File: config.mk
export PLATFORM = ihp-sg13g2
export DESIGN_NAME = priority_scan_encoder
export DESIGN_NICKNAME = d
export VERILOG_FILES = /design/src/rtl/pse_pkg.sv /design/src/rtl/priority_encoder_n.sv /design/src/rtl/priority_scan_encoder.sv
export SDC_FILE = /design/constraint.sdc
export NUM_CORES = 1
export LEC_CHECK = 0
export BUFFER_PORTS_ARGS = -buffer_cell sg13g2_buf_4
export CORE_AREA = 18 18 81 84
export DETAILED_ROUTE_END_ITERATION = 8
export DIE_AREA = 0 0 99 102
export PLACE_DENSITY = 0.61
export SLEW_MARGIN = 10
export SYNTH_ARGS = -nofsm -noshare
export SYNTH_HDL_FRONTEND = slang
export SYNTH_SLANG_ARGS = --single-unit
File: constraint.sdc
create_clock -name clk -period 2.6 [get_ports clk]
set_input_delay 0.39 -clock clk [delete_from_list [all_inputs] [get_ports clk]]
set_output_delay 0.39 -clock clk [all_outputs]
set_load 0.01 [all_outputs]
File: src/rtl/pse_pkg.sv
// Shared types and helpers for the priority scan encoder.
package pse_pkg;

   typedef enum logic {
      PSE_IDLE = 1'b0,
      PSE_EMIT = 1'b1
   } pse_state_e;

   // Ceiling log2 used to size index outputs; callers guarantee n >= 2.
   function automatic int unsigned clog2(input int unsigned n);
      int unsigned r;
      r = 0;
      while ((64'd1 << r) < 64'(n)) r++;
      return r;
   endfunction

endpackage

File: src/rtl/priority_encoder_n.sv
// Combinational highest-set-bit finder: idx is the top set index of in, any = |in.
module priority_encoder_n
   import pse_pkg::*;
#(
   parameter int unsigned WIDTH = 8,
   localparam int unsigned IDX_W = clog2(WIDTH)
) (
   input  logic [WIDTH-1:0] in,
   output logic [IDX_W-1:0] idx,
   output logic             any
);

   // Ascending scan so the highest set bit is the last to write idx.
   always_comb begin
      idx = '0;
      for (int i = 0; i < int'(WIDTH); i++) begin
         if (in[i]) idx = IDX_W'(i);
      end
      any = |in;
   end

endmodule

File: src/rtl/priority_scan_encoder.sv
// Registered priority scan encoder: emits the index of each set request bit, highest first.
// Optional `last` output enabled by defining PSE_LAST_EN.
module priority_scan_encoder
   import pse_pkg::*;
#(
   parameter int unsigned WIDTH = 8,
   localparam int unsigned IDX_W = clog2(WIDTH)
) (
   input  logic             clk,
   input  logic             rst_n,
   input  logic             in_valid,
   output logic             in_ready,
   input  logic [WIDTH-1:0] D,
   output logic             out_valid,
   input  logic             out_ready,
   output logic [IDX_W-1:0] Y,
   output logic             V
`ifdef PSE_LAST_EN
   ,
   output logic             last
`endif
);

   pse_state_e       state_q, state_d;
   logic [WIDTH-1:0] pend_q, pend_d;
   logic [IDX_W-1:0] y_d;
   logic             any_d;

   // Next state and next pending set; Y/V are the registered view of pend_q.
   always_comb begin
      state_d = state_q;
      pend_d  = pend_q;
      unique case (state_q)
         PSE_IDLE: begin
            if (in_valid) begin
               pend_d  = D;
               state_d = PSE_EMIT;
            end
         end
         PSE_EMIT: begin
            if (out_ready) begin
               pend_d = pend_q & ~(WIDTH'(1) << Y);
               if (!V || (pend_d == '0)) state_d = PSE_IDLE;
            end
         end
         default: state_d = PSE_IDLE;
      endcase
   end

   // Decode on the next pending set so Y/V/last land in the same cycle as pend_q.
   priority_encoder_n #(.WIDTH(WIDTH)) u_enc (
      .in  (pend_d),
      .idx (y_d),
      .any (any_d)
   );

`ifdef PSE_LAST_EN
   logic last_d;
   always_comb begin
      last_d = (state_d == PSE_EMIT) &&
               (!any_d || ((pend_d & (pend_d - WIDTH'(1))) == '0));
   end
`endif

   always_ff @(posedge clk or negedge rst_n) begin
      if (!rst_n) begin
         state_q   <= PSE_IDLE;
         pend_q    <= '0;
         in_ready  <= 1'b1;
         out_valid <= 1'b0;
         Y         <= '0;
         V         <= 1'b0;
`ifdef PSE_LAST_EN
         last      <= 1'b0;
`endif
      end else begin
         state_q   <= state_d;
         pend_q    <= pend_d;
         in_ready  <= (state_d == PSE_IDLE);
         out_valid <= (state_d == PSE_EMIT);
         Y         <= y_d;
         V         <= any_d;
`ifdef PSE_LAST_EN
         last      <= last_d;
`endif
      end
   end

endmodule
* Word level (Yosys, flattened, before mapping)
Cells that the tools add are included.
** Storage, ports and cells
- Output and inout bits :: 6
- Flip-flop bits (word level) :: 14
** Cells by class
- Bitwise logic cells :: 4
- Muxes and demuxes :: 14
- Reductions and logical operators :: 4
- Shift operators :: 1
** Operators with widths (number)
- 8-bit two-way mux :: 2
- 8-bit one-hot mux with 2 select lines :: 1
- 3-bit two-way mux :: 4
- 8-bit bitwise AND :: 1
- 8-bit zero test :: 1
- 8-bit NOT :: 1
- 8-bit OR reduction :: 1
- 1-bit by 3-bit << shifter with 8-bit output, first input constant :: 1
- 1-bit two-way mux :: 4
- 2-bit two-way mux :: 2
- 1-bit NOT :: 2
- 1-bit one-hot mux with 2 select lines :: 1
- 1-bit zero test :: 1
- 1-bit logical OR :: 1

* Logic depth before layout (Yosys ltp)
Gate-level depths: netlist of the first run.
- Depth in word-level cells :: 12
- Gate-level depth with buffers :: 6

* Hierarchy
A second synthesis of the first run with hierarchy kept.
** Second synthesis, totals
- Cells, all modules :: 83
- Area total of the unflattened synthesis :: 1362.6 um^2
** Modules (own cells, without submodules)
- priority_scan_encoder :: cells an instance 71, times used 1, sequential area each 685.8 um^2, area each 1248.3 um^2
- priority_encoder_n :: cells an instance 12, times used 1, sequential area each 0.0 um^2, area each 114.3 um^2

* Least setup slack after synthesis of the first run
Ideal clock, no wire load.
- Path kind :: input -> register
- Start point :: in in_valid
- End point :: reg V
- Data required time :: 2.476 ns
- Stages on the path :: 5
- Setup slack :: 1.338 ns
- Arrival :: 1.138 ns
- Path through :: nor2b_2 -> mux2_1 -> o21ai_1 -> nand4_1 -> or4_1
** On the way
- Cells in the longest elaborated chain, start to end :: 3
** RTL lines
- from (decl) :: RTL line priority_scan_encoder.sv:11 : input logic in_valid,
- 8-bit two-way mux :: RTL line priority_scan_encoder.sv:35 : if (in_valid) begin
- 8-bit one-hot mux with 2 select lines :: RTL line priority_scan_encoder.sv:33 : unique case (state_q)
- 8-bit OR reduction :: RTL line priority_encoder_n.sv:19 : any = |in;
- named net any_d :: RTL line priority_scan_encoder.sv:27 : logic any_d;
- to (signal assigned) :: RTL line priority_scan_encoder.sv:82 : V <= any_d;
- to (decl) :: RTL line priority_scan_encoder.sv:17 : output logic V
The timed path passes the listed nets, and every way through them passes these cells.

* Worst setup path after layout of the first run
Ends and elaborated chain as after synthesis.

==> results.cfg, run 1 <==
[run_status]
outcome = complete, no violations

[pwr]
p_sw_uw = 246
peakVddDrop_uv = 2290
intPower_uw = 589
switching_share_pct = 29.5
total_power_uw = 835
p_leak_nw = 154
seqPwrFrac_pct = 54.3
p_clk_share_pct = 7.4
power_frac_comb_pct = 38.3
powerDensity_nw_per_um2 = 504

[synthesis]
synth-main-ff-cell = dfrbpq_1
synth_cell_type_count = 24
netlist_area_sq_um = 1370
synth_area_leaders = dfrbpq_1 (50%), o21ai_1 (7.9%), nor2_1 (4.2%)
yosys.area.top_type = dfrbpq_1
synth_compound_area_share_pct = 15.6
synth_top_area_share_pct = 50.1
synth_area_per_cell_sq_um = 15.7
yosys-mux-area-fraction_pct = 6.89
yosys.area_share.xor_xnor_pct = 0
ys_ff_latch = 14
synthSimpleGateAreaFrac_pct = 23.2
syn_inst = 87
seq_area_frac_synth_pct = 50.1
syn_nets = 99
synth_comb_area_leader = simple AND/OR/NAND/NOR gates
yosysWarnings = 1

[min_path]
hold_class = flip-flop to flip-flop
hold_path.startpoint = V

[setup_path]
r2r_start = state_q
crit_buf_inv = 1
cpMaxStageDelayCell = mux2_1
crit_start = in_valid
worstPathRequired_ns = 2.66
critical_path_class = input pin to flip-flop
cp-end-kind = flip-flop
critPathMaxStageDelay_ns = 0.23
crit_chain = buf_4 > nor2b_2 > mux2_1 > o21ai_1 > nand4_1 > or4_1
cp_top_family = simple AND/OR/NAND/NOR gates
crit_arrival_ns = 1.40
rrSetupSlack_ns = 1.29
path_max_fanout = 8
critPathLaunchType = input pin

[job]
drv_cap = 0

[clock_tree]
cts_max_level = 1
cts_root_buf = buf_2
clk_path_buf_depth = 2
cts_hold_buf = 0
cts_setup_buffers = 0
clock_latency_ns = 0.17
cts_tree = built
cts.sinks = 14
cts_buffers = 3
cts_resized = 0
path_clk_slew_ns = 0.07

[final_layout]
drive_gt1_share_pct = 22.9
diodes = 0
final_core_util_pct = 41.3
num-nets-final = 123
final_common_cell = buf_4
area_delta_synth_final_pct = 20.9
final_cell_mix = buf_4 (17), dfrbpq_1 (14), o21ai_1 (12)

[global_route]
metal4_usage_pct = 0
grt_max_degree = 9
antenna_found_initial = 0
grt_overflow_total = 0
gr-usage-metal3_pct = 5.83
grt_pass1_vias = 673
grt_usage_pct = 3.95
grt_pass1_wl_um = 4300
busiest_layer = Metal2
grt.metal2_usage_pct = 10.4

[sta]
fmax_mhz = 750
fin_crit_ns = 1.33
final.setup.tns_ns = 0
grt_setup_unrepaired = false
fanout_violations = 0
final_hold_viol_count = 0
holdWs_ns = 0.330
finalSetupViolations = 0
slew_headroom_pct = 90.9
tightest_slew_ns = 0.228
post-route-period-util_pct = 51.3
slew_violations = 0
finClkSkew_ns = 0.00434

[die]
ioPinCount = 18
die_w_um = 99
die_h_um = 102
start_util_pct = 34.2
dieArea_sq_um = 10100
core_sq_um = 4010
taps = 0
num_rows = 17

[detailed_routing]
avgViaCountPerCell = 5.98
drt-initial-drc-count = 53
first_pass_iters = 4
ant_nets = 0
drc = 0
wl_metal3_um = 1110
wl_metal4_um = 40
wl_per_cell_um = 23.5
wl_um = 2560
via_count = 652
wl_metal2_um = 1410

[placed_design]
gp_congestion = 0.455
io_buffers = 17
post-dp-hpwl_um = 2110
==> final timing paths <==
check,endpoint,depth (start not counted)
worst max-delay path,V,6
max in group asynchronous,pend_q[1],2
worst min register to register,in_ready,2
worst max register to register,V,5
worst min-delay path,in_ready,2
min in group asynchronous,pend_q[2],1
==> state kept, by name (all words and copies together) (netlist names) <==
register,count
Y,3
V,1
state_q,1
pend_q,8
in_ready,1
==> power by group through the flow <==
stage	logic, mW	clock network, mW	registers (mW)
2_1_floorplan	0.204	0	0.459
3_3_place_gp	0.316	0	0.462
3_5_place_dp	0.317	0	0.460
4_1_cts	0.319	0.0659	0.454
5_1_grt	0.359	0.0742	0.461
6_report	0.319	0.0620	0.453
==> cell usage after synthesis, types with 2 or more instances <==
master	instances
inv_1	9
nor2b_1	2
or2_1	2
nand2b_1	2
o21ai_1	12
nand3_1	2
dfrbpq_1	14
and2_1	2
a21oi_1	6
mux2_1	3
mux2_2	2
nand2_1	7
a21o_1	2
nor3_1	5
nor2_1	8
==> routing by layer <==
| layer | share of wire (%) | vias to the layer above |
|---|---|---|
| Metal1 | - | 354 |
| Metal2 | 55 | 288 |
| Metal3 | 43 | 10 |
| Metal4 | 1.6 | 0 |
| Metal5 | 0 | - |
==> cells by family (layout without fill, tap and decap cells) <==
| group | count (synthesis) | after routing |
|---|---|---|
| flip-flops | 14 | 14 |
| buffers and inverters | 10 | 32 |
| AO/OA/AOI/OAI | 22 | 22 |
| AND/OR/NAND/NOR | 36 | 36 |
| multiplexers | 5 | 5 |
==> area by class of cell <==
cell class / instances / area (sq um)
Inverter: 9 / 49.0
Fill cell: 267 / 2350
Sequential cell: 14 / 686
Multi-Input combinational cell: 63 / 626
Timing Repair Buffer: 20 / 269
Clock buffer: 3 / 27.2
==> metrics by stage <==
step | cell area (sq um) | cells | setup WS (ns)
floorplan | 1370 | 87 | 1.34
global placement | 1630 | 106 | 1.10
detailed placement | 1630 | 106 | 1.10
CTS | 1660 | 109 | 1.30
global route | 1660 | 109 | 1.14
finish | 1660 | 109 | 1.27
==> worst reg2reg max path, stage by stage, from the launching register on <==
cell and delay (ns):
dfrbpq_1 0.26, nand3b_1 0.24, o21ai_1 0.19, a21o_2 0.16
nand4_1 0.16, or4_1 0.19
Note: power is estimated with default switching activity, not from simulation.
==> run 2, diff against run 1 <==
==> constraint.sdc (replaced) <==
create_clock -name clk -period 1.3 [get_ports clk]
set_input_delay 0.195 -clock clk [delete_from_list [all_inputs] [get_ports clk]]
set_output_delay 0.195 -clock clk [all_outputs]
set_load 0.01 [all_outputs]
==> run 2 against run 1 <==
- total power is 100% higher
- sequential power is 100% higher
- sequential cell count stayed put
- via count is 1.7% higher
==> results.cfg, run 2 (synthesized netlist as in run 1, its figures left out) <==
[sta]
tightest_slew_ns = 0.229
post-route-period-util_pct = 94.1
slew_violations = 0
fmax_mhz = 818
finClkSkew_ns = 0.00217
grt_setup_unrepaired = false
final_hold_viol_count = 0
slew_headroom_pct = 90.8
finalSetupViolations = 0
fanout_violations = 0
setup_ws_ns = 0.0768
fin_crit_ns = 1.22
final.setup.tns_ns = 0

[die]
core_sq_um = 4010
taps = 0
die_w_um = 99
ioPinCount = 18
dieArea_sq_um = 10100
start_util_pct = 34.2
num_rows = 17
die_h_um = 102

[final_layout]
final_cell_mix = buf_4 (17), dfrbpq_1 (14), o21ai_1 (12)
num-nets-final = 126
drive_gt1_share_pct = 22.3
area_delta_synth_final_pct = 22.5
finalInstanceArea_sq_um = 1680
reg.largest.list = pend_q x8, Y x3
largest_register = pend_q
final_core_util_pct = 41.9
largest_reg_flops = 8
final_common_cell = buf_4
diodes = 0

[detailed_routing]
wl_metal2_um = 1530
drt-initial-drc-count = 85
ant_nets = 0
wl_metal4_um = 58
wl_um = 2690
first_pass_iters = 4
via_count = 663
avgViaCountPerCell = 5.92
wl_per_cell_um = 24.0
wl_metal3_um = 1110
drc = 0

[global_route]
grt_usage_pct = 3.87
grt_max_degree = 9
grt_pass1_wl_um = 4150
grt_overflow_total = 0
antenna_found_initial = 0
grt_pass1_vias = 680

[pwr]
powerDensity_nw_per_um2 = 1010
p_leak_nw = 153
peakVddDrop_uv = 8070

[clock_tree]
cts_setup_buffers = 0
cts_root_buf = buf_2
cts_resized = 0
cts.sinks = 14
cts_hold_buf = 0
clock_latency_ns = 0.17
cts_buffers = 3
cts_max_level = 1
path_clk_slew_ns = 0.07
clk_path_buf_depth = 2
cts_tree = built

[setup_path]
worstPathRequired_ns = 1.36
path_max_fanout = 6
critical_path_class = flip-flop to flip-flop
critPathLaunchType = flip-flop
crit_arrival_ns = 1.29
cp-end-kind = flip-flop

[placed_design]
post-dp-hpwl_um = 2260
pre_cts_slack_ns = 0.0338
gp_congestion = 0.458
io_buffers = 17
detailed_place.area_sq_um = 1650

[min_path]
hold_class = input pin to flip-flop

[job]
drv_cap = 0

[run_status]
outcome = complete, no violations
-- run 2: report_power, final --
| group | internal (mW) | total [mW] | switching, mW |
|---|---|---|---|
| registers | 0.819 | 0.917 | 0.0983 |
| logic | 0.317 | 0.646 | 0.329 |
| clock network | 0.0465 | 0.128 | 0.0809 |
-- run 2: per-stage QoR --
step           std cells  total power [mW]  hold slack, ns
2_1_floorplan         87              1.33           0.292
3_3_place_gp         109              1.56           0.317
3_5_place_dp         109              1.57           0.316
4_1_cts              112              1.70           0.200
5_1_grt              112              1.79           0.209
6_report             112              1.69           0.210
-- run 2: worst max-delay path, cell delays in order, from the launching register on --
cell,delay [ns]
dfrbpq_1,0.26
nor2b_2,0.12
mux2_1,0.22
o21ai_1,0.15
nand4_1,0.18
or4_1,0.19
-- run 2: layout make-up --
type / count / area, sq um
Fill cell: 259 / 2330
Multi-Input combinational cell: 63 / 626
Sequential cell: 14 / 686
Clock buffer: 3 / 27.2
Timing Repair Buffer: 23 / 290
Inverter: 9 / 49.0
-- run 2: per-layer routing --
layer,part of all wire [%],vias to the layer above,global-route usage [%]
Metal1,-,361,-
Metal2,57,282,10.2
Metal3,41,20,5.72
Metal4,2.2,0,0
Metal5,0,-,0
-- run 2: worst paths after layout --
path	depth (start not counted)	to	slack, ns	from
max	5	V	0.08	state_q
min	3	pend_q[0]	0.21	D[0]
max reg2reg	5	V	0.08	state_q
min reg2reg	2	in_ready	0.33	V
max in group asynchronous	2	V	0.78	rst_n
min in group asynchronous	1	Y[0]	0.23	rst_n
==> run 3, diff against run 2 <==
--- a/config.mk
+++ b/config.mk
@@ -5,11 +5,11 @@
 export SDC_FILE = /design/constraint.sdc
 export NUM_CORES = 1
 export LEC_CHECK = 0
-export BUFFER_PORTS_ARGS = -buffer_cell sg13g2_buf_4
 export CORE_AREA = 18 18 81 84
 export DETAILED_ROUTE_END_ITERATION = 8
 export DIE_AREA = 0 0 99 102
-export PLACE_DENSITY = 0.61
+export DONT_BUFFER_PORTS = 1
+export PLACE_DENSITY = 0.55
 export SLEW_MARGIN = 10
 export SYNTH_ARGS = -nofsm -noshare
 export SYNTH_HDL_FRONTEND = slang
==> run 3 against run 2 <==
- register-to-register slack better by 0.05 ns
- sequential cell count unchanged
- global-route usage about the same
- critical path type unchanged
- wire length down 4.0%
- die area unchanged
- final cell count down 16%
- first-iteration DRC count down 48%
- cell area down 15%
- sequential share of layout area up 7.3 points
- critical path depth unchanged
==> results.cfg, run 3 (synthesized netlist as in run 1, its figures left out) <==
[detailed_routing]
wl_um = 2580
via_count = 610
wl_metal3_um = 1200
drc = 0
first_pass_iters = 4
ant_nets = 0
wl_per_cell_um = 27.5
top_layer = Metal4
wl_metal4_um = 18
avgViaCountPerCell = 6.49
drt-initial-drc-count = 44
wl_metal2_um = 1360

[clock_tree]
cts_hold_buf = 0
cts_tree = built
clock_latency_ns = 0.17
clk_path_buf_depth = 2
cts_buffers = 3
cts_root_buf = buf_2
cts.sinks = 14
cts_max_level = 1
path_clk_slew_ns = 0.08

[setup_path]
r2r_start = state_q
cpMaxStageDelayCell = dfrbpq_2
ff2ff_path_depth = 5
crit_arrival_ns = 1.23
critical_path_class = flip-flop to flip-flop
critPathMaxStageDelay_ns = 0.24
crit_start = state_q
worstPathRequired_ns = 1.36
path_max_fanout = 6
critPathLaunchType = flip-flop
cp-end-kind = flip-flop
crit_chain = nor2b_2 > mux2_1 > o21ai_1 > nand4_1 > or4_1
rrSetupSlack_ns = 0.13
r2r-end = V

[global_route]
grt_max_degree = 15
grt_overflow_total = 0
grt_pass1_vias = 655
antenna_found_initial = 0
grt_pass1_wl_um = 4170
grt_usage_pct = 3.88

[final_layout]
diodes = 0
drive_gt1_share_pct = 10.6
area_delta_synth_final_pct = 4.24
nFillCells = 272
reg.largest.list = pend_q x8, Y x3
largest_register = pend_q
final_cell_mix = dfrbpq_1 (13), o21ai_1 (12), inv_1 (9)
finalNonFillerCells = 94
largest_reg_flops = 8
final_common_cell = dfrbpq_1
num-nets-final = 108

[sta]
grt_setup_unrepaired = false
final.setup.tns_ns = 0
holdWs_ns = 0.109
finalSetupViolations = 0
fmax_mhz = 854
fin_crit_ns = 1.17
setup_ws_ns = 0.129
slew_violations = 0
post-route-period-util_pct = 90.1
finClkSkew_ns = 0.00462
final_hold_viol_count = 0
slew_headroom_pct = 92.0
fanout_violations = 0
tightest_slew_ns = 0.201

[die]
core_sq_um = 4010
die_w_um = 99
dieArea_sq_um = 10100
num_rows = 17
die_h_um = 102
taps = 0
ioPinCount = 18
start_util_pct = 34.2

[job]
drv_cap = 0

[run_status]
outcome = complete, no violations

[placed_design]
pre_cts_slack_ns = 0.0927
gp_congestion = 0.466
post-dp-hpwl_um = 2130
io_buffers = 0
dp.cells = 91

[pwr]
peakVddDrop_uv = 6230
p_leak_nw = 165
powerDensity_nw_per_um2 = 1120

[min_path]
hold_class = input pin to asynchronous set/reset pin
==> run 3: worst max-delay path, delay by kind of cell (launching register included) <==
kind | cells | cell delay [ns]
multiplexers | 1 | 0.21
flip-flops | 1 | 0.24
AO/OA/AOI/OAI | 1 | 0.14
AND/OR/NAND/NOR | 3 | 0.48
==> run 3: power breakdown <==
group          internal, mW  switching (mW)
Clock                0.0466          0.0833
Sequential            0.820          0.0979
Combinational         0.245           0.302
==> run 3: worst max path at each step <==
stage	to	slack, ns	cells after the start
finish	V	0.13	5
detailed placement	V	0.09	5
global placement	V	0.11	5
floorplan	V	0.20	5
global route	V	0.004	5
CTS	V	0.07	5
==> run 3: routing by layer <==
metal | up-vias | GRT usage [%]
Metal5 | - | 0
Metal4 | 0 | 0
Metal3 | 4 | 6.65
Metal2 | 283 | 9.07
Metal1 | 323 | -
==> run 3: per-stage QoR <==
stage               util (%)  cell area, sq um  total power [mW]
global route            35.6              1430              1.71
CTS                     35.6              1430              1.60
finish                  35.6              1430              1.60
global placement        34.9              1400              1.48
detailed placement      34.9              1400              1.48
floorplan                  -              1370              1.33
==> run 3: final cells by class <==
cell class | count | area (sq um) | share of cell area [%]
Clock buffer | 3 | 27.2 | 1.91
Timing Repair Buffer | 5 | 38.1 | 2.67
Sequential cell | 14 | 688 | 48.2
Multi-Input combinational cell | 63 | 626 | 43.8
Inverter | 9 | 49.0 | 3.43
==> run 3: timing repair <==
action,in CTS,in global routing
endpoints found under the setup margin,0,1
resized for setup,0,1
setup buffers,0,0
